This run uses the ASAP7 PDK with modified .lib files. The gates' delay, capacitance and power values were changed, so the results differ from those of the original ASAP7. The other PDK files (.lef, .gds, wire RC) are unchanged.

**src/rtl/dsp_slice_pkg.sv**
```systemverilog
// Shared DSP slice types and sizing helpers for the PCOUT cascade.
// PCOUT_PARITY_EN adds a stored parity bit to each stage tag.
package dsp_slice_pkg;

    localparam int P_WIDTH_DEF     = 48;
    localparam int PCOUT_DEPTH_MAX = 4;

    typedef struct packed {
        logic valid;
        logic carry;
`ifdef PCOUT_PARITY_EN
        logic par;
`endif
    } stage_tag_t;

    function automatic int occ_width(input int depth);
        return (depth < 1) ? 1 : $clog2(depth + 1);
    endfunction

endpackage

```
**src/rtl/pcout_cascade_pipe_if.sv**
```systemverilog
// Cascade bus between the post-adder and the PCOUT/CARRYCASCOUT pins.
// PCOUT_PARITY_EN adds par_out/par_err to the bundle.
interface pcout_cascade_pipe_if
    import dsp_slice_pkg::*;
#(
    parameter int WIDTH = P_WIDTH_DEF,
    parameter int DEPTH = 1
);
    localparam int CW = occ_width(DEPTH);

    logic             cep;
    logic             flushp;
    logic [WIDTH-1:0] p_cout_in;
    logic             carry_in;
    logic             valid_in;
    logic [WIDTH-1:0] p_cout;
    logic             carry_cout;
    logic             valid_out;
    logic [CW-1:0]    occ;
`ifdef PCOUT_PARITY_EN
    logic             par_out;
    logic             par_err;

    modport master (
        output cep, flushp, p_cout_in, carry_in, valid_in,
        input  p_cout, carry_cout, valid_out, occ, par_out, par_err
    );
    modport slave (
        input  cep, flushp, p_cout_in, carry_in, valid_in,
        output p_cout, carry_cout, valid_out, occ, par_out, par_err
    );
`else
    modport master (
        output cep, flushp, p_cout_in, carry_in, valid_in,
        input  p_cout, carry_cout, valid_out, occ
    );
    modport slave (
        input  cep, flushp, p_cout_in, carry_in, valid_in,
        output p_cout, carry_cout, valid_out, occ
    );
`endif

endinterface

```
**src/rtl/pcout_stage.sv**
```systemverilog
// One cascade register stage: flush clears only the valid tag,
// enable loads tag and data together.
module pcout_stage
    import dsp_slice_pkg::*;
#(
    parameter int WIDTH = P_WIDTH_DEF
) (
    input  logic             clk,
    input  logic             rst,
    input  logic             en,
    input  logic             flush,
    input  stage_tag_t       d_tag,
    input  logic [WIDTH-1:0] d_data,
    output stage_tag_t       q_tag,
    output logic [WIDTH-1:0] q_data
);

    always_ff @(posedge clk or posedge rst) begin
        if (rst) begin
            q_tag  <= '0;
            q_data <= '0;
        end else if (flush) begin
            q_tag.valid <= 1'b0;
        end else if (en) begin
            q_tag  <= d_tag;
            q_data <= d_data;
        end
    end

endmodule

```
**src/rtl/pcout_cascade_pipe.sv**
```systemverilog
// DEPTH-stage PCOUT cascade pipe with occupancy count.
// PCOUT_PARITY_EN enables per-stage parity and a sticky error flag.
module pcout_cascade_pipe
    import dsp_slice_pkg::*;
#(
    parameter int WIDTH = P_WIDTH_DEF,
    parameter int DEPTH = 1
) (
    input  logic                CLK,
    input  logic                RSTP,
    pcout_cascade_pipe_if.slave pif
);

    localparam int CW = occ_width(DEPTH);

    stage_tag_t in_tag;

    always_comb begin
        in_tag       = '0;
        in_tag.valid = pif.valid_in;
        in_tag.carry = pif.carry_in;
`ifdef PCOUT_PARITY_EN
        in_tag.par   = ^{pif.carry_in, pif.p_cout_in};
`endif
    end

    generate
        if (DEPTH == 0) begin : g_pass
            logic unused;

            assign pif.p_cout     = pif.p_cout_in;
            assign pif.carry_cout = in_tag.carry;
            assign pif.valid_out  = in_tag.valid;
            assign pif.occ        = '0;
`ifdef PCOUT_PARITY_EN
            assign pif.par_out    = in_tag.par;
            assign pif.par_err    = 1'b0;
`endif
            // Control pins are inert without storage.
            assign unused = ^{CLK, RSTP, pif.cep, pif.flushp};
        end else begin : g_pipe
            stage_tag_t       tag_q  [DEPTH];
            logic [WIDTH-1:0] data_q [DEPTH];
            logic [CW-1:0]    occ_q;

            for (genvar k = 0; k < DEPTH; k++) begin : g_stage
                stage_tag_t       d_tag;
                logic [WIDTH-1:0] d_data;

                if (k == 0) begin : g_head
                    assign d_tag  = in_tag;
                    assign d_data = pif.p_cout_in;
                end else begin : g_body
                    assign d_tag  = tag_q[k-1];
                    assign d_data = data_q[k-1];
                end

                pcout_stage #(
                    .WIDTH (WIDTH)
                ) u_stage (
                    .clk    (CLK),
                    .rst    (RSTP),
                    .en     (pif.cep),
                    .flush  (pif.flushp),
                    .d_tag  (d_tag),
                    .d_data (d_data),
                    .q_tag  (tag_q[k]),
                    .q_data (data_q[k])
                );
            end

            assign pif.p_cout     = data_q[DEPTH-1];
            assign pif.carry_cout = tag_q[DEPTH-1].carry;
            assign pif.valid_out  = tag_q[DEPTH-1].valid;
            assign pif.occ        = occ_q;

            // Incremental count tracks popcount of the valid tags.
            always_ff @(posedge CLK or posedge RSTP) begin
                if (RSTP) begin
                    occ_q <= '0;
                end else if (pif.flushp) begin
                    occ_q <= '0;
                end else if (pif.cep) begin
                    occ_q <= occ_q + CW'(pif.valid_in)
                           - CW'(tag_q[DEPTH-1].valid);
                end
            end

`ifdef PCOUT_PARITY_EN
            logic par_err_q;

            assign pif.par_out = tag_q[DEPTH-1].par;
            assign pif.par_err = par_err_q;

            // Checks the delivered word, so upsets on the pins are seen too.
            always_ff @(posedge CLK or posedge RSTP) begin
                if (RSTP) begin
                    par_err_q <= 1'b0;
                end else if (pif.valid_out &&
                             ((^{pif.carry_cout, pif.p_cout}) != pif.par_out)) begin
                    par_err_q <= 1'b1;
                end
            end
`endif
        end
    endgenerate

endmodule

```
**src/flat_wrapper.sv**
```systemverilog
// flat-port wrapper written by rule: the top's interface ports become plain ports
module pcout_cascade_pipe_flat import dsp_slice_pkg::*;
#(
    parameter int WIDTH = P_WIDTH_DEF,
    parameter int DEPTH = 1
)
  (CLK, RSTP, pif_cep, pif_flushp, pif_p_cout_in, pif_carry_in, pif_valid_in, pif_p_cout, pif_carry_cout, pif_valid_out, pif_occ);
  pcout_cascade_pipe_if #(.WIDTH(WIDTH), .DEPTH(DEPTH)) pif_i ();
  input  logic CLK;
  input  logic RSTP;
  input wire logic [$bits(pif_i.cep)-1:0] pif_cep;
  input wire logic [$bits(pif_i.flushp)-1:0] pif_flushp;
  input wire logic [$bits(pif_i.p_cout_in)-1:0] pif_p_cout_in;
  input wire logic [$bits(pif_i.carry_in)-1:0] pif_carry_in;
  input wire logic [$bits(pif_i.valid_in)-1:0] pif_valid_in;
  output wire logic [$bits(pif_i.p_cout)-1:0] pif_p_cout;
  output wire logic [$bits(pif_i.carry_cout)-1:0] pif_carry_cout;
  output wire logic [$bits(pif_i.valid_out)-1:0] pif_valid_out;
  output wire logic [$bits(pif_i.occ)-1:0] pif_occ;
  assign pif_i.cep = pif_cep;
  assign pif_i.flushp = pif_flushp;
  assign pif_i.p_cout_in = pif_p_cout_in;
  assign pif_i.carry_in = pif_carry_in;
  assign pif_i.valid_in = pif_valid_in;
  assign pif_p_cout = pif_i.p_cout;
  assign pif_carry_cout = pif_i.carry_cout;
  assign pif_valid_out = pif_i.valid_out;
  assign pif_occ = pif_i.occ;
  pcout_cascade_pipe #(.WIDTH(WIDTH), .DEPTH(DEPTH)) u_core (.CLK(CLK), .RSTP(RSTP), .pif(pif_i));
endmodule
```
**config.mk**
```make
export PLATFORM = asap7
export DESIGN_NAME = pcout_cascade_pipe_flat
export DESIGN_NICKNAME = d
export VERILOG_FILES = /design/src/rtl/dsp_slice_pkg.sv /design/src/rtl/pcout_cascade_pipe_if.sv /design/src/rtl/pcout_stage.sv /design/src/rtl/pcout_cascade_pipe.sv /design/src/flat_wrapper.sv
export SDC_FILE = /design/constraint.sdc
export NUM_CORES = 1
export LEC_CHECK = 0
export BC_NLDM_LIB_FILES = /design/modified/asap7sc7p5t_AO_RVT_FF_nldm_211120.lib /design/modified/asap7sc7p5t_INVBUF_RVT_FF_nldm_220122.lib /design/modified/asap7sc7p5t_OA_RVT_FF_nldm_211120.lib /design/modified/asap7sc7p5t_SIMPLE_RVT_FF_nldm_211120.lib /design/modified/asap7sc7p5t_SEQ_RVT_FF_nldm_220123.lib
export BUFFER_PORTS_ARGS = -buffer_cell BUFx2_ASAP7_75t_R
export CORE_UTILIZATION = 50
export CORNER = BC
export DETAILED_ROUTE_END_ITERATION = 16
export GPL_ROUTABILITY_DRIVEN = 1
export GPL_TIMING_DRIVEN = 0
export PLACE_DENSITY = 0.91
export SLEW_MARGIN = 20
export SYNTH_ARGS = -nofsm -noshare
export SYNTH_HDL_FRONTEND = slang
export SYNTH_SLANG_ARGS = --single-unit
```
**constraint.sdc**
```tcl
# times in ps, capacitances in fF
create_clock -name CLK -period 190 [get_ports CLK]
set_clock_uncertainty 10 [all_clocks]
set_input_delay 19 -clock CLK [delete_from_list [all_inputs] [get_ports CLK]]
set_output_delay 19 -clock CLK [all_outputs]
set_load 1 [all_outputs]
```
**asap7_excerpts/config.mk**
```make
# From asap7/config.mk (excerpt)
# The design's config.mk overrides what is set with ?=.
export DONT_USE_CELLS          = *x1p*_ASAP7* *xp*_ASAP7*
export DONT_USE_CELLS          += SDF* ICG*
export PLACE_DENSITY ?= 0.60
export MIN_ROUTING_LAYER       ?= M2
export MIN_CLK_ROUTING_LAYER   ?= M4
export MAX_ROUTING_LAYER       ?= M7
```
**asap7_excerpts/tech.lef**
```lef
# From asap7/lef/asap7_tech_1x_201209.lef (excerpt)
LAYER M2
  TYPE ROUTING ;
  DIRECTION HORIZONTAL ;
  WIDTH 0.018 ;
  PITCH 0.045 0.036 ;
END M2
LAYER M3
  TYPE ROUTING ;
  DIRECTION VERTICAL ;
  PITCH 0.036 ;
  WIDTH 0.018 ;
END M3
LAYER M4
  TYPE ROUTING ;
  DIRECTION HORIZONTAL ;
  PITCH 0.048 ;
  WIDTH 0.024 ;
END M4
LAYER M5
  TYPE ROUTING ;
  DIRECTION VERTICAL ;
  PITCH 0.048 ;
  WIDTH 0.024 ;
END M5
LAYER M6
  TYPE ROUTING ;
  DIRECTION HORIZONTAL ;
  PITCH 0.064 ;
  WIDTH 0.032 ;
END M6
LAYER M7
  TYPE ROUTING ;
  DIRECTION VERTICAL ;
  PITCH 0.064 ;
  WIDTH 0.032 ;
  TYPE ROUTING ;
  DIRECTION VERTICAL ;
END M7
# From asap7/lef/asap7sc7p5t_28_R_1x_220121a.lef (excerpt)
SITE asap7sc7p5t
  CLASS CORE ;
  SIZE 0.054 BY 0.270 ;
END asap7sc7p5t
```
**asap7_excerpts/setRC.tcl**
```tcl
# From asap7/setRC.tcl (excerpt)
# Resistance in kohm and capacitance in fF, per um of wire. Final timing uses extracted values instead.
set_layer_rc -layer M2 -resistance 4.62311E-02 -capacitance 1.84542E-01
set_layer_rc -layer M3 -resistance 3.63251E-02 -capacitance 1.53955E-01
set_layer_rc -layer M4 -resistance 2.03083E-02 -capacitance 1.89434E-01
set_layer_rc -layer M5 -resistance 1.93005E-02 -capacitance 1.71593E-01
set_layer_rc -layer M6 -resistance 1.18619E-02 -capacitance 1.76146E-01
set_layer_rc -layer M7 -resistance 1.25311E-02 -capacitance 1.47030E-01
set_wire_rc -signal -resistance 3.23151E-02 -capacitance 1.73323E-01
set_wire_rc -clock -resistance 5.13971E-02 -capacitance 1.44549E-01
```
**asap7_excerpts/modified/cells.lib**
```liberty
/* modified .lib: these are not the original PDK's values */
/* Excerpt of the modified library that the flow read. Cells: for some kinds of gate, the type with
   the most instances after synthesis of the first run. It also covers part of the worst setup path
   after synthesis of the first run. Delay tables are given for some arcs of that path, cut to the
   rows and columns near its slews and loads. Where several tables fit an arc's edges, the slowest
   sets its delay; tables that set no delay on this path are left out. Further tables are examples,
   with their first few index points only. Units and nominal conditions, the same in each file, are
   given once. Other cells, attributes and tables are omitted. */
/* /design/modified/asap7sc7p5t_AO_RVT_FF_nldm_211120.lib (modified) */
library (asap7sc7p5t_AO_RVT_FF_nldm_211120) {
  delay_model : table_lookup;
  capacitive_load_unit (1,ff);
  leakage_power_unit : "1pW";
  time_unit : "1ps";
  voltage_unit : "1V";
  nom_voltage : 0.77;
  lu_table_template (delay_template_7x7_x1) {
    variable_1 : input_net_transition;
    variable_2 : total_output_net_capacitance;
  }
  cell (AOI21x1_ASAP7_75t_R) {
    area : 0.11664;
    leakage_power () {
      value : 53.3231;
    }
    pin (Y) {
      direction : output;
      function : "(!A1 * !B) + (!A2 * !B)";
      timing () {
        related_pin : "A2";
        timing_sense : negative_unate;
        timing_type : combinational;
        cell_rise (delay_template_7x7_x1) {
          index_1 ("10, 20, 40");
          index_2 ("0.36, 0.72");
          values ( \
            "12.3472, 13.953", \
            "14.9379, 16.8294", \
            "18.6879, 20.9672" \
          );
        }
      }
    }
    pin (A1) {
      direction : input;
      capacitance : 1.59933;
      rise_capacitance : 1.57803;
      fall_capacitance : 1.59933;
    }
    pin (A2) {
      direction : input;
      capacitance : 1.4058;
      rise_capacitance : 1.4046;
      fall_capacitance : 1.4058;
    }
    pin (B) {
      direction : input;
      capacitance : 1.60169;
      rise_capacitance : 1.60169;
      fall_capacitance : 1.59848;
    }
  }
}
/* /design/modified/asap7sc7p5t_INVBUF_RVT_FF_nldm_220122.lib (modified) */
library (asap7sc7p5t_INVBUF_RVT_FF_nldm_211120) {
  lu_table_template (delay_template_7x7_x1) {
    variable_1 : input_net_transition;
    variable_2 : total_output_net_capacitance;
  }
  cell (BUFx6f_ASAP7_75t_R) {
    area : 0.1458;
    leakage_power () {
      value : 153.949;
    }
    pin (Y) {
      direction : output;
      function : "A";
      timing () {
        related_pin : "A";
        timing_sense : positive_unate;
        timing_type : combinational;
        cell_rise (delay_template_7x7_x1) {
          index_1 ("5, 10, 20");
          index_2 ("2.88, 5.76, 11.52");
          values ( \
            "12.9683, 14.9388, 18.3463", \
            "14.796, 16.7565, 20.1345", \
            "17.7369, 19.7201, 23.1127" \
          );
        }
      }
    }
    pin (A) {
      direction : input;
      capacitance : 1.3065;
      rise_capacitance : 1.3065;
      fall_capacitance : 1.30303;
    }
  }
  cell (INVx1_ASAP7_75t_R) {
    area : 0.04374;
    leakage_power () {
      value : 20.5482;
    }
    pin (Y) {
      direction : output;
      function : "!A";
      timing () {
        related_pin : "A";
        timing_sense : negative_unate;
        timing_type : combinational;
        cell_rise (delay_template_7x7_x1) {
          index_1 ("5, 10, 20");
          index_2 ("0.72, 1.44, 2.88");
          values ( \
            "7.00136, 9.66353, 14.8765", \
            "8.99378, 11.9305, 17.12", \
            "11.8134, 15.7143, 21.861" \
          );
        }
      }
    }
    pin (A) {
      direction : input;
      capacitance : 0.888831;
      rise_capacitance : 0.888781;
      fall_capacitance : 0.888831;
    }
  }
}
/* /design/modified/asap7sc7p5t_OA_RVT_FF_nldm_211120.lib (modified) */
library (asap7sc7p5t_OA_RVT_FF_nldm_211120) {
  lu_table_template (delay_template_7x7_x1) {
    variable_1 : input_net_transition;
    variable_2 : total_output_net_capacitance;
  }
  power_lut_template (power_template_7x7_x1) {
    variable_1 : input_transition_time;
    variable_2 : total_output_net_capacitance;
  }
  cell (OA21x2_ASAP7_75t_R) {
    area : 0.10206;
    leakage_power () {
      value : 62.7483;
    }
    pin (Y) {
      direction : output;
      function : "(A1 * B) + (A2 * B)";
      timing () {
        related_pin : "A1";
        timing_sense : positive_unate;
        timing_type : combinational;
        cell_rise (delay_template_7x7_x1) {
          index_1 ("20, 40, 80");
          index_2 ("1.44, 2.88");
          values ( \
            "24.2987, 27.357", \
            "29.3123, 32.4471", \
            "35.9666, 39.144" \
          );
        }
      }
      internal_power () {
        related_pin : "B";
        when : "(!A1 * A2)";
        rise_power (power_template_7x7_x1) {
          index_1 ("5, 10, 20");
          index_2 ("1.44, 2.88");
          values ( \
            "0.161403, 0.168872", \
            "0.157017, 0.163991", \
            "0.153482, 0.158472" \
          );
        }
      }
    }
    pin (A1) {
      direction : input;
      capacitance : 0.581256;
      rise_capacitance : 0.573513;
      fall_capacitance : 0.581256;
    }
    pin (A2) {
      direction : input;
      capacitance : 0.609581;
      rise_capacitance : 0.609581;
      fall_capacitance : 0.609516;
    }
    pin (B) {
      direction : input;
      capacitance : 0.598142;
      rise_capacitance : 0.598142;
      fall_capacitance : 0.591497;
    }
  }
}
/* /design/modified/asap7sc7p5t_SIMPLE_RVT_FF_nldm_211120.lib (modified) */
library (asap7sc7p5t_SIMPLE_RVT_FF_nldm_250407) {
  lu_table_template (delay_template_7x7) {
    variable_1 : input_net_transition;
    variable_2 : total_output_net_capacitance;
  }
  power_lut_template (power_template_7x7) {
    variable_1 : input_transition_time;
    variable_2 : total_output_net_capacitance;
  }
  cell (AND2x4_ASAP7_75t_R) {
    area : 0.1458;
    cell_leakage_power : 157.193;
    leakage_power () {
      value : 157.193;
    }
    pin (Y) {
      direction : output;
      function : "(A * B)";
      timing () {
        related_pin : "A";
        timing_sense : positive_unate;
        timing_type : combinational;
        cell_rise (delay_template_7x7) {
          index_1 ("5, 10, 20");
          index_2 ("2.88, 5.76, 11.52");
          values ( \
            "13.168, 15.4916, 19.5023", \
            "14.0744, 16.3985, 20.4111", \
            "15.6569, 17.9947, 22.0362" \
          );
        }
      }
    }
    pin (A) {
      direction : input;
      capacitance : 1.00418;
      rise_capacitance : 1.00418;
      fall_capacitance : 0.984055;
    }
    pin (B) {
      direction : input;
      capacitance : 0.967697;
      rise_capacitance : 0.965979;
      fall_capacitance : 0.967697;
    }
  }
  cell (NAND2x1_ASAP7_75t_R) {
    area : 0.08748;
    cell_leakage_power : 38.7021;
    leakage_power () {
      value : 38.7021;
    }
    pin (Y) {
      direction : output;
      function : "(!A) + (!B)";
      timing () {
        related_pin : "A";
        timing_sense : negative_unate;
        timing_type : combinational;
        cell_rise (delay_template_7x7) {
          index_1 ("5, 10, 20");
          index_2 ("0.72, 1.44");
          values ( \
            "8.06514, 10.1475", \
            "9.76974, 11.8645", \
            "12.7861, 15.2785" \
          );
        }
      }
    }
    pin (A) {
      direction : input;
      capacitance : 0.971082;
      rise_capacitance : 0.971082;
      fall_capacitance : 0.940779;
    }
    pin (B) {
      direction : input;
      capacitance : 0.972495;
      rise_capacitance : 0.971046;
      fall_capacitance : 0.972495;
    }
  }
  cell (OR3x1_ASAP7_75t_R) {
    area : 0.08748;
    cell_leakage_power : 55.3331;
    leakage_power () {
      value : 55.3331;
    }
    pin (Y) {
      direction : output;
      function : "(A) + (B) + (C)";
      timing () {
        related_pin : "A";
        timing_sense : positive_unate;
        timing_type : combinational;
        cell_rise (delay_template_7x7) {
          index_1 ("5, 10");
          index_2 ("0.72, 1.44");
          values ( \
            "13.6802, 16.5306", \
            "15.6073, 18.4613" \
          );
        }
      }
      internal_power () {
        related_pin : "C";
        rise_power (power_template_7x7) {
          index_1 ("5, 10, 20");
          index_2 ("0.72, 1.44, 2.88");
          values ( \
            "0.363344, 0.375234, 0.384994", \
            "0.354299, 0.363754, 0.374952", \
            "0.345814, 0.354269, 0.364689" \
          );
        }
      }
    }
    pin (A) {
      direction : input;
      capacitance : 0.614473;
      rise_capacitance : 0.614473;
      fall_capacitance : 0.613319;
    }
    pin (B) {
      direction : input;
      capacitance : 0.576396;
      rise_capacitance : 0.565372;
      fall_capacitance : 0.576396;
    }
    pin (C) {
      direction : input;
      capacitance : 0.607492;
      rise_capacitance : 0.595173;
      fall_capacitance : 0.607492;
    }
  }
  cell (TIEHIx1_ASAP7_75t_R) {
    area : 0.04374;
    cell_leakage_power : 0.467017;
    leakage_power () {
      value : 0.467017;
    }
    pin (H) {
      direction : output;
      function : "1";
    }
  }
  cell (XNOR2x2_ASAP7_75t_R) {
    area : 0.16038;
    cell_leakage_power : 81.8135;
    leakage_power () {
      value : 81.8135;
    }
    pin (Y) {
      direction : output;
      function : "(A * B) + (!A * !B)";
      timing () {
        related_pin : "A";
        timing_sense : negative_unate;
        timing_type : combinational;
        when : "!B";
        cell_fall (delay_template_7x7) {
          index_1 ("10, 20, 40");
          index_2 ("1.44, 2.88");
          values ( \
            "35.9252, 39.5069", \
            "39.2444, 42.8103", \
            "43.7497, 47.3162" \
          );
        }
      }
    }
    pin (A) {
      direction : input;
      capacitance : 1.38527;
      rise_capacitance : 1.37706;
      fall_capacitance : 1.38527;
    }
    pin (B) {
      direction : input;
      capacitance : 1.29836;
      rise_capacitance : 1.29836;
      fall_capacitance : 1.17532;
    }
  }
}
/* /design/modified/asap7sc7p5t_SEQ_RVT_FF_nldm_220123.lib (modified) */
library (asap7sc7p5t_SEQ_RVT_FF_nldm_220123) {
  lu_table_template (delay_template_7x7) {
    variable_1 : input_net_transition;
    variable_2 : total_output_net_capacitance;
  }
  power_lut_template (passive_power_template_7x1) {
    variable_1 : input_transition_time;
  }
  cell (DFFASRHQNx1_ASAP7_75t_R) {
    area : 0.37908;
    leakage_power () {
      value : 171.604;
    }
    pin (QN) {
      direction : output;
      function : "IQN";
      timing () {
        related_pin : "CLK";
        timing_sense : non_unate;
        timing_type : rising_edge;
        cell_rise (delay_template_7x7) {
          index_1 ("5, 10");
          index_2 ("2.88, 5.76");
          values ( \
            "39.8226, 48.1457", \
            "41.1367, 49.4581" \
          );
        }
      }
    }
    pin (CLK) {
      direction : input;
      capacitance : 0.488057;
      rise_capacitance : 0.488057;
      fall_capacitance : 0.487869;
      internal_power () {
        when : "(!D * !RESETN * !SETN * !QN)";
        rise_power (passive_power_template_7x1) {
          index_1 ("5, 10");
          values ( \
            "0.36126, 0.356033" \
          );
        }
      }
    }
    pin (D) {
      direction : input;
      capacitance : 0.604726;
      rise_capacitance : 0.604726;
      fall_capacitance : 0.601896;
    }
    pin (RESETN) {
      direction : input;
      capacitance : 0.778822;
      rise_capacitance : 0.778822;
      fall_capacitance : 0.776294;
    }
    pin (SETN) {
      direction : input;
      capacitance : 1.12953;
      rise_capacitance : 1.12725;
      fall_capacitance : 1.12953;
    }
    ff (IQN,IQNN) {
      clear : "!SETN";
      clocked_on : "CLK";
      next_state : "!D";
      preset : "!RESETN";
    }
  }
}
```
# results with the modified .lib
# The excerpt's cells in the synthesized netlist of the first run
[synth_cells_by_type]
columns = ["lib_cell", "n", "area_um2"]
rows = [
  ["INVx1", 52, 2.274],
  ["DFFASRHQNx1", 51, 19.333],
  ["OA21x2", 50, 5.103],
  ["OR3x1", 49, 4.287],
  ["BUFx6f", 8, 1.166],
  ["XNOR2x2", 1, 0.160],
  ["AND2x4", 1, 0.146],
  ["AOI21x1", 1, 0.117],
  ["NAND2x1", 1, 0.087],
  ["TIEHIx1", 1, 0.044],
  ["other types (6)", 11, 0.919],
  ["all cells", 226, 33.636],
]

# Slew, load and delay along the worst setup path after synthesis of the first run
# No wires, ideal clock.
[synth_launch]
kind = "register -> register"
launch_clock_arrival_ps = 0.0
[synth_arcs]
columns = ["lib_cell", "pins", "edge_in_out", "in_slew_ps", "fanout", "load_fF", "cell_delay_ps", "t_out_ps"]
rows = [
  ["DFFASRHQNx1", "CLK->QN", "rise->rise", 0.0, 3, 3.24, 39.5, 39.5],
  ["XNOR2x2", "A->Y", "rise->fall", 25.3, 2, 1.97, 41.8, 81.3],
  ["AOI21x1", "A2->Y", "fall->rise", 14.0, 1, 0.57, 14.4, 95.7],
  ["OA21x2", "A1->Y", "rise->rise", 21.3, 1, 0.60, 22.8, 118.5],
]
[synth_path_end]
arrival_ps = 118.5
required_time_ps = 167.3
path_slack_ps = 48.7

# results with the modified .lib
==> results.txt, run 1 <==
- CTS resizes: 0
* Endpoint kind of the worst setup timing path: register
- Initial Utilization: 0.509
- Count of endpoints failing setup in the final report: 0
* Count of nets left with antenna violations after detail routing: 0
- Largest net degree at the start of global routing: 24
* Leak Pwr: 17.1 nW
- Synth Cell Area: 33.6 um2
- Ratio of total power to cell area: 19100 mW/mm2
- Buffers inserted during clock tree synthesis total 5.
- Non-Filler Instances: 505
- The final layout contains routed wiring with a total length of 811 um.
- Result of the run: finished, final reports clean
- For flop-to-flop paths, the worst setup slack is 25 ps.
* CTS tree: built
- Instance area after placement: 45.8 um2
- Summed over all nets, wire length on M3 after detailed routing comes to 399 um.
- The netlist uses 16 different library cells.
- Average size of a mapped cell: 0.149 um2
- Walking the worst path, the cells encountered are XNOR2x2, AOI21x1, OA21x2, BUFx2.
* Share of the yosys chip area belonging to registers: 0.575
- Number of antenna cells inserted: 0
- Adding up every negative setup slack in the final design gives 0 ps.
* Minimum setup slack in the final design: 24.7 ps
- Wire length of the first global-routing pass: 1270 um
- The clock drives 51 sinks.
- Standard-cell rows: 30
- Detailed-placement wirelength estimate: 575 um
- For this run, the number of Yosys warnings is 1.
* Die ar.: 104 um2
- Worst Setup Path Type: register to register
- Die boundary height: 10.2 um
* Routed via count divided by cell count: 5.70
* Worst-case setup slack after placement: 39.6 ps
* Standard cell with the maximum stage delay on the critical path: DFFASRHQNx1_ASAP7_75t_R
- Final Slew Violations: 0
- Port Buffer Count: 104
* Total gr overflow: 0
* Vias in the first global route: 2836
- Ports placed on the boundary: 105
* Worst-path clk slew: 36 ps
* Cells after Synth: 226
- At the end of routability-driven placement, the weighted congestion stood at 0.538.
- Signal arrival time at the worst endpoint: 193 ps
* Post-CTS repair timing setup buffer count: 0
- Leaving out fill and tap cells, the most frequent cell in the layout is BUFx2_ASAP7_75t_R.
- Routed WL per cell: 1.61 um
- In this run the standard cell core region covers 66.0 um2.
- Routed wl M4: 91 um
* Transition at the pin with the smallest max-transition slack: 58.8 ps
* Maxcap violations: 0
- Share of cells above drive strength 1: 0.539
* CP Buf/Inv Count: 1
- In this design, the stage delay of the slowest critical-path cell is 48 ps.
- In the final design database the tool counted 498 nets.
- The clock reaches the later pin of the worst-skew pair after 48 ps.
* Setup repair after global routing missed its margin: no
- CTS H-tree lvls: 2
- Highest attainable clock frequency: 6050 MHz
- The worst path needs 165 ps of the cycle, external delays included.
- After synthesis the netlist holds a flip-flop and latch count of 51.
- The floorplan step set the die width to 10.2 um.
- The worst setup path is launched from a register.
- Most used cells in the layout excluding fill and tap cells: BUFx2_ASAP7_75t_R, INVx1_ASAP7_75t_R, DFFASRHQNx1_ASAP7_75t_R, TIEHIx1_ASAP7_75t_R, OA21x2_ASAP7_75t_R
* Final Hold Violating Endpoints: 0
- Worst min-delay path category: input pin to async pin
* Crit path required time: 218 ps
- VDD IR-drop max: 0.00456 V
* M2 WL: 253 um
- Area added between synthesis and finish: 50.4%
- Along the worst path, the maximum fanout reaches 3.
- Placed insts: 442
- No sink is reached through more buffers than the 2 on the longest clock path.
* Root Driver: BUFx2_ASAP7_75t_R
- Worst rel slew slack: 0.816
* Critical Path Source: u_core.g_pipe.g_stage[0].u_stage.q_tag[1]
* Total global-route track usage: 0.0980
- In this design, the largest share of critical-path delay is due to flip-flops.
- The routed layout has 2881 vias.
- The first routing iteration left 48 violations.
* Final worst-path cycle share: 0.870
* DRC: 0
* Number of iterations in the first detailed-routing pass: 2
- Reg-to-reg startpoint: u_core.g_pipe.g_stage[0].u_stage.q_tag[1]
- Non-Filler Cell Area, Final: 50.6 um2
[Yosys cell counts (all sizes together)]
cell | number | area (um2)
OA211 | 1 | 0.117
AND3 | 1 | 0.0875
DFFASRHQN | 51 | 19.3
TIEHI | 1 | 0.0437
NAND2 | 1 | 0.0875
BUF | 15 | 1.72
AND2 | 1 | 0.146
INV | 54 | 2.43
OR3 | 49 | 4.29
OA21 | 50 | 5.10
AOI21 | 1 | 0.117
XNOR2 | 1 | 0.160
[what timing repair did]
| action | 4_1_cts | 5_1_grt |
|---|---|---|
| hold endpoints to repair | 58 | 2 |
| hold buffers | 53 | 2 |
| endpoints found under the setup margin | 0 | 0 |
[where the power goes]
part	total, mW	switching [mW]	internal [mW]
sequential	0.468	0.0210	0.447
combinational	0.280	0.127	0.153
clock	0.218	0.122	0.0961
total	0.966	0.270	0.696
[worst min-delay path: cells and delay by family]
kind | cells | cell delay, ps
buffers and inverters | 4 | 67
[kinds of logic after synthesis]
family,synth area share
flip-flops,0.575
buffers and inverters,0.124
other,0.00130
AO/OA/AOI/OAI,0.159
XOR/XNOR,0.00477
AND/OR/NAND/NOR,0.137
[path summary, 6_finish.rpt]
path / endpoint / cells after the start
min reg2reg: u_core.g_pipe.g_stage[0].u_stage.q_data[24] / 2
min in group CLK: u_core.g_pipe.g_stage[0].u_stage.q_data[3] / 4
min: u_core.g_pipe.g_stage[0].u_stage.q_data[42] / 4
max reg2reg: u_core.pif.occ / 4
max in group asynchronous: u_core.g_pipe.g_stage[0].u_stage.q_data[26] / 5
max: u_core.pif.occ / 4
[per-layer routing]
layer	vias to the layer above	global-route usage	share of wire
M1	1095	-	-
M2	1495	0.192	0.31
M3	216	0.207	0.49
M4	75	0.0381	0.11
M5	0	0.0438	0.083
M6	0	0	0
M7	-	0	0
[sequential cells by signal (all words and copies together) (netlist names)]
signal	flops
u_core.pif.occ	1
u_core.g_pipe.g_stage.u_stage.q_data	48
u_core.g_pipe.g_stage.u_stage.q_tag	2
[area by class of cell]
| cell class | count | area, um2 |
|---|---|---|
| flip-flops and latches | 51 | 19.3 |
| clock buffers | 7 | 0.773 |
| clock inverters | 1 | 0.0583 |
| inverters | 54 | 2.45 |
| tie cells | 51 | 2.23 |
| repair buffers | 161 | 12.2 |
| fillers | 331 | 15.5 |
| well taps | 60 | 1.75 |
| plain buffers | 15 | 1.72 |
| multi-input cells | 105 | 10.1 |
[per-stage QoR]
step / power (mW) / util / hold WS [ps]
final: 0.966 / 0.766 / 4.15
after global routing: 0.993 / 0.766 / 1.20
after CTS: 0.968 / 0.764 / 0.392
after detailed placement: 0.732 / 0.693 / 28.6
after global placement: 0.726 / 0.684 / 41.0
after floorplan: 0.629 / - / 18.8
(Power assumes the default switching activity.)
==> inputs of run 2 (changes only) <==
- CORE_ASPECT_RATIO: unset -> 0.7
# results with the modified .lib
==> run 2 against run 1 <==
  * Highest routed layer unchanged
  * Non-clock buffer count unchanged
  * Cell count down 2.0%
  * Wire length down 2.5%
  * Sequential share of layout area grew 0.31 points
  * Setup slack improved by 8.1 ps
  * Fmax is 5.2% higher
  * Critical path type is now register to primary output
  * First-iteration DRC count rose by 63%
  * Combinational power barely moved
==> results.txt, run 2 (same netlist as run 1, synthesis figures left out) <==
- Result of the run: finished, final reports clean
- Final estimated routing congestion in global placement: 0.550 (+2.1%)
- Setup repair after global routing missed its margin: no
- The HPWL after detailed placement came to 579 um (+0.85%).
- Final Hold Violating Endpoints: 0 (unchanged)
- The via density per instance is 5.82 (+2.0%).
- Critical path peak fanout: 3 (unchanged)
- The path class of the tightest hold or removal check is input pin to async pin.
- The power density over cell area came to 19200 mW/mm2 (+0.50%).
- The final cell count without fillers came to 495 (-2.0%).
- Area added between synthesis and finish: 49.2%
- Leak Pwr: 17.0 nW (-0.48%)
- Minimum clock period: 157 ps (-8.13 ps)
- The row count was 25 (-17%).
- u_core.g_pipe.g_stage.u_stage.q_data holds more flip-flops than any other register.
- The clock-pin slew reported for the worst setup and hold paths after clock tree synthesis came to 37 ps (about the same).
- The multi-input combinational cell area came to 10.1 um2 (unchanged).
- Filler Cell Count: 318 (-3.9%)
* Clock insertion delay at the later pin of the skew report: 47 ps (about the same)
* Initial Utilization: 0.510 (+0.000556)
- Routed WL per cell: 1.60 um (-0.50%)
- CTS H-tree lvls: 2 (unchanged)
* Total Wirelength: 791 um (-2.5%)
- The post-layout worst setup margin is 32.8 ps (+8.13 ps).
- Instance area after placement: 45.3 um2 (-0.89%)
* CTS tree: built
* Vias in the first global route: 2715 (-4.3%)
- Transition at the pin with the smallest max-transition slack: 70.4 ps (+11.6 ps)
- Share of cells above drive strength 1: 0.539 (unchanged)
- Number of nets in the layout: 498 (unchanged)
- Number of buffers created by CTS: 5 (unchanged)
- Register Area: 19.3 um2 (unchanged)
- Signal arrival time at the worst endpoint: 128 ps (-65 ps)
* Worst Setup Start Kind: register
- The boundary pin count is 105 (unchanged).
- The ratio of final minimum period to clock period was 0.827 (-0.0428).
* Endpoint kind of the worst setup timing path: primary output
- Iteration-0 DRC count of the detailed router: 78 (+63%)
- The wire length of the first global-routing pass came to 1220 um (-3.8%).
* Total global-route track usage: 0.0920 (-0.00598)
* Count of nets left with antenna violations after detail routing: 0 (unchanged)
* Worst Hold Margin: 7.30 ps (+3.15 ps)
* Most common library cell in the layout ignoring fill and taps: BUFx2_ASAP7_75t_R
- The flip-flop count of the largest register after layout was 48 (unchanged).
- The width of the chip came to 11.8 um (+16%).
- Final Slew Violations: 0 (unchanged)
- The final non-filler cell area was 50.2 um2 (-0.81%).
- The number of clock sinks seen by CTS came to 51 (unchanged).
* Count of endpoints failing setup in the final report: 0 (unchanged)
* Worst Setup Path Type: register to primary output
- The core outline area came to 66.0 um2 (-0.11%).
- The number of detailed-routing iterations run before antenna repair came to 3 (+1).
- Placed insts: 432 (-2.3%)
* Largest net degree at the start of global routing: 23 (-4.2%)
- The max-cap check violation count came to 0 (unchanged).
* Crit path required time: 161 ps (-57 ps)
* Worst rel slew slack: 0.780 (-0.0362)
- The maximum clock path buffer count was 2 (unchanged).
- The worst vdd rail ir drop came to 0.00558 V (+22%).
* Port Buffer Count: 104 (unchanged)
* Root Driver: BUFx2_ASAP7_75t_R
* Highest attainable clock frequency: 6360 MHz (+5.2%)
* Aggregate negative setup slack: 0 ps (unchanged)
- The library cells used most frequently in the layout, excluding fill and tap cells, are BUFx2_ASAP7_75t_R, INVx1_ASAP7_75t_R, DFFASRHQNx1_ASAP7_75t_R, TIEHIx1_ASAP7_75t_R, OA21x2_ASAP7_75t_R.
- Die boundary height: 8.86 um (-13%)
* CTS resizes: 0 (unchanged)
* Number of antenna cells inserted: 0 (unchanged)
- Total gr overflow: 0 (unchanged)
- The DRC violation count after routing was 0 (unchanged).
- The via total after detailed routing came to 2881 (unchanged).
- The worst-case setup slack after placement is 39.2 ps (-0.400 ps).
- The overall die area came to 105 um2 (+0.52%).
-- run 2: path summary, 6_finish.rpt --
kind	endpoint	cells past startpoint	startpoint	slack, ps
max reg2reg	u_core.pif.occ	3	u_core.g_pipe.g_stage[0].u_stage.q_tag[1]	39
max	pif_valid_out	2	u_core.g_pipe.g_stage[0].u_stage.q_tag[1]	33
min	u_core.g_pipe.g_stage[0].u_stage.q_data[0]	4	RSTP	7
max in group asynchronous	u_core.g_pipe.g_stage[0].u_stage.q_data[23]	5	RSTP	101
min in group CLK	u_core.pif.occ	4	pif_flushp	11
min reg2reg	u_core.g_pipe.g_stage[0].u_stage.q_data[10]	2	u_core.g_pipe.g_stage[0].u_stage.q_data[10]	43
-- run 2: metrics by stage --
stage	util	total power, mW
global route	0.761	0.989
detailed placement	0.687	0.732
floorplan	-	0.629
finish	0.761	0.963
global placement	0.680	0.727
CTS	0.756	0.963
-- run 2: routing by layer --
metal	track usage	up-vias	share of wire	routed length (um)
M7	0	-	0	0
M6	0	0	0	0
M5	0.0384	0	0.056	44
M4	0.0442	53	0.15	119
M3	0.174	251	0.46	361
M2	0.197	1482	0.34	265
M1	-	1095	-	-
-- run 2: power breakdown --
part           switching (mW)  internal, mW
sequential             0.0206         0.447
combinational           0.127         0.152
clock                   0.120        0.0960
total                   0.268         0.695
-- run 2: layout make-up --
| type | count | share of cell area |
|---|---|---|
| sequential | 51 | 0.385 |
| timing repair buffer | 161 | 0.240 |
| multi-input combinational | 105 | 0.201 |
| inverter | 54 | 0.0488 |
| tie | 51 | 0.0445 |
| buffer | 15 | 0.0343 |
| tap | 50 | 0.0291 |
| clock buffer | 7 | 0.0154 |
| clock inverter | 1 | 0.00116 |
-- run 2: critical path, stage by stage (launching register included) --
cell,delay (ps)
DFFASRHQNx1_ASAP7_75t_R,48
INVx1_ASAP7_75t_R,14
BUFx2_ASAP7_75t_R,18
-- run 2: timing repair --
action,in CTS,in global routing
setup buffers,0,0
hold buffers,51,4
endpoints found under the hold margin,62,4
==> inputs of run 3 (changes only) <==
- CORE_UTILIZATION: 50 -> 45
- PLACE_DENSITY: 0.91 -> 0.87
- clock period: 190 -> 130 ps (I/O delays scaled with it)
# results with the modified .lib
==> run 3 against run 2 <==
  * The flow now finishes with violations (setup timing)
  * Combinational power increased by 71%
  * Non-clock buffer count rose by 13
  * Via count rose by 2.3%
  * Design area increased by 4.4%
  * Count of clock-buffer cells in the layout grew 1
  * Largest power group unchanged
==> results.txt, run 3 (same netlist as run 1, synthesis figures left out) <==
- CTS H-tree lvls: 2 (unchanged)
- Minimum clock period: 147 ps
- Delay of the slowest critical-path stage: 47 ps (-2 ps)
- Via count of the routed design: 2946 (+2.3%)
- Highest attainable clock frequency: 6800 MHz
* Final Slew Violations: 0 (unchanged)
- Worst Setup Start Kind: register
* Number of cells traversed by the worst hold path: 4
- The initial standard-cell utilization of the core came to 0.467 (-0.0428).
- Violations in the final reports: setup timing
- Area added between synthesis and finish: 55.7%
* Core ar.: 72.0 um2 (+9.2%)
* Detailed-placement wirelength estimate: 558 um (-3.7%)
- Number of iterations in the first detailed-routing pass: 4 (+1)
- The routed wire length was 856 um (+8.2%).
- The worst-case setup slack after placement is -15.2 ps (-54.3 ps).
- The required time of the critical path is 155 ps (-6 ps).
- Total global-route track usage: 0.0913 (-0.000707)
* Worst hold path endpoint: u_core.pif.occ
* Worst min-delay path category: input pin to register
- Traced cell by cell, the critical path runs through XNOR2x2, AOI21x1, OA21x2.
- Routed via count divided by cell count: 5.78 (-0.75%)
- Port Buffer Count: 104 (unchanged)
* Number of antenna cells inserted: 0 (unchanged)
- The worst slew margin relative to its limit came to 0.334 (-0.446).
- The worst vdd rail ir drop is 0.00968 V (+73%).
- Max reg flops: 48 (unchanged)
- The worst endpoint data arrival time came to 172 ps (+44 ps).
* Worst reg2reg path depth: 3 (unchanged)
- Die ar.: 114 um2 (+8.9%)
* Most common library cell in the layout ignoring fill and taps: BUFx2_ASAP7_75t_R
* Final core utilization: 0.727 (-0.0335)
- The critical path in this run is classified as register to register.
- The row count came to 26 (+4.0%).
* Final estimated routing congestion in global placement: 0.551 (+0.16%)
- In this run the critical register-to-register path is captured at u_core.pif.occ.
- Result of the run: finished, violations left
- Vias in the first global route: 2900 (+6.8%)
* Setup repair after global routing missed its margin: yes
- The maximum clock path buffer count is 2 (unchanged).
* CTS tree: built
- The overflow left after global routing was 0 (unchanged).
* Reg-to-reg startpoint: u_core.g_pipe.g_stage[0].u_stage.q_tag[1]
- In the layout the commonest cells are BUFx2_ASAP7_75t_R, BUFx3_ASAP7_75t_R, DFFASRHQNx1_ASAP7_75t_R, TIEHIx1_ASAP7_75t_R, OA21x2_ASAP7_75t_R.
* Ratio of total power to cell area: 28200 mW/mm2 (+47%)
* Transition at the pin with the smallest max-transition slack: 213 ps (+143 ps)
- Root Driver: BUFx2_ASAP7_75t_R
- The fraction of layout instances using a drive strength above 1 came to 0.635 (+0.0960).
- Final worst-path cycle share: 1.13
- The number of buffers added by the clock tree synthesis step was 5 (unchanged).
- Largest net degree at the start of global routing: 52 (+130%)
* Count of endpoints failing setup in the final report: 52 (+52)
* CTS sink count: 51 (unchanged)
* Iteration-0 DRC count of the detailed router: 48 (-38%)
- The reported leakage power came to 18.7 nW (+9.9%).
- DRC: 0 (unchanged)
- The final antenna-violating net count was 0 (unchanged).
- Number of nets in the layout: 511 (+2.6%)
* Critical path peak fanout: 3 (unchanged)
- Final Hold Violating Endpoints: 0 (unchanged)
- The mean routed wirelength per cell was 1.68 um (+5.0%).
- Minimum setup slack among reg-to-reg paths: -17 ps (-56 ps)
- Origin of the worst min-delay path: pif_flushp
- The width of the chip came to 12.3 um (+4.5%).
- The wire length of the first global-routing pass came to 1340 um (+10%).
- Worst-path clk slew: 36 ps (about the same)
* Endpoint kind of the worst setup timing path: register
* Standard cell with the maximum stage delay on the critical path: DFFASRHQNx1_ASAP7_75t_R
- Ports placed on the boundary: 105 (unchanged)
* Die boundary height: 9.23 um (+4.2%)
* Clock insertion delay at the later pin of the skew report: 46 ps (about the same)
- Ranked by flip-flop count, first place goes to u_core.g_pipe.g_stage.u_stage.q_data.
- Minimum setup slack in the final design: -17.1 ps (-49.9 ps)
- Maxcap violations: 0 (unchanged)
- Filler Cell Count: 353 (+11%)
run 3: cell count changes in the layout (fill, tap and decap cells not counted):
| cell | change |
|---|---|
| BUFx2_ASAP7_75t_R | -52 |
| BUFx10_ASAP7_75t_R | -1 |
| BUFx8_ASAP7_75t_R | +1 |
| BUFx3_ASAP7_75t_R | +68 |
| INVx2_ASAP7_75t_R | +37 |
| BUFx12f_ASAP7_75t_R | -1 |
| BUFx12_ASAP7_75t_R | -1 |
| INVx1_ASAP7_75t_R | -38 |
run 3: where the power goes:
| group | switching, mW | leakage [nW] | internal (mW) |
|---|---|---|---|
| Clock | 0.171 | 0.334 | 0.129 |
| Sequential | 0.0478 | 5.61 | 0.654 |
| Combinational | 0.198 | 12.8 | 0.278 |
| Total | 0.417 | 18.7 | 1.06 |
run 3: what timing repair did:
action / CTS / global route
gates resized for setup: 67 / 22
hold buffers: 53 / 0
endpoints found under the hold margin: 51 / 0
setup endpoints to repair: 52 / 52
setup buffers: 8 / 9
run 3: worst max-delay path by stage:
stage	start	to	slack, ps	cells after the start
2_1_floorplan	u_core.g_pipe.g_stage[0].u_stage.q_tag[1]	u_core.pif.occ	-8	3
3_3_place_gp	pif_flushp	u_core.g_pipe.g_stage[0].u_stage.q_data[42]	-14	6
3_5_place_dp	pif_flushp	u_core.g_pipe.g_stage[0].u_stage.q_data[44]	-15	6
4_1_cts	u_core.g_pipe.g_stage[0].u_stage.q_tag[1]	pif_valid_out	-18	2
5_1_grt	u_core.g_pipe.g_stage[0].u_stage.q_tag[1]	pif_valid_out	-22	2
6_report	u_core.g_pipe.g_stage[0].u_stage.q_tag[1]	u_core.pif.occ	-17	3
run 3: per-stage QoR:
stage,hold WS [ps],area [um2],TNS (ps),std cells,power (mW)
after global routing,3.60,52.4,-798,510,1.52
final,5.48,52.4,-530,510,1.48
after detailed placement,36.7,44.9,-501,432,1.06
after floorplan,12.8,35.8,-8.41,276,0.917
after global placement,36.5,44.9,-438,432,1.06
after CTS,3.42,51.3,-561,501,1.44
run 3: layer usage:
| metal | global-route usage | up-vias | wire [um] |
|---|---|---|---|
| M1 | - | 1121 | - |
| M5 | 0.0375 | 0 | 52 |
| M6 | 0 | 0 | 0 |
| M2 | 0.195 | 1552 | 294 |
| M3 | 0.176 | 217 | 403 |
| M7 | 0 | - | 0 |
| M4 | 0.0408 | 56 | 107 |
run 3: layout make-up:
type / instances / area [um2] / area share
Sequential cell: 51 / 19.3 / 0.369
Tap cell: 52 / 1.52 / 0.0290
Tie cell: 51 / 2.23 / 0.0426
Buffer: 15 / 1.72 / 0.0329
Clock buffer: 8 / 0.787 / 0.0150
Inverter: 54 / 3.00 / 0.0573
Timing Repair Buffer: 174 / 13.7 / 0.261
Multi-Input combinational cell: 105 / 10.1 / 0.193
run 3: critical path: cells and delay by family (launching register included):
family                    cells  cell delay, ps
DFF                           1              47
xor gates and xnor gates      1              42
AOI/OAI and AO/OA             2              36
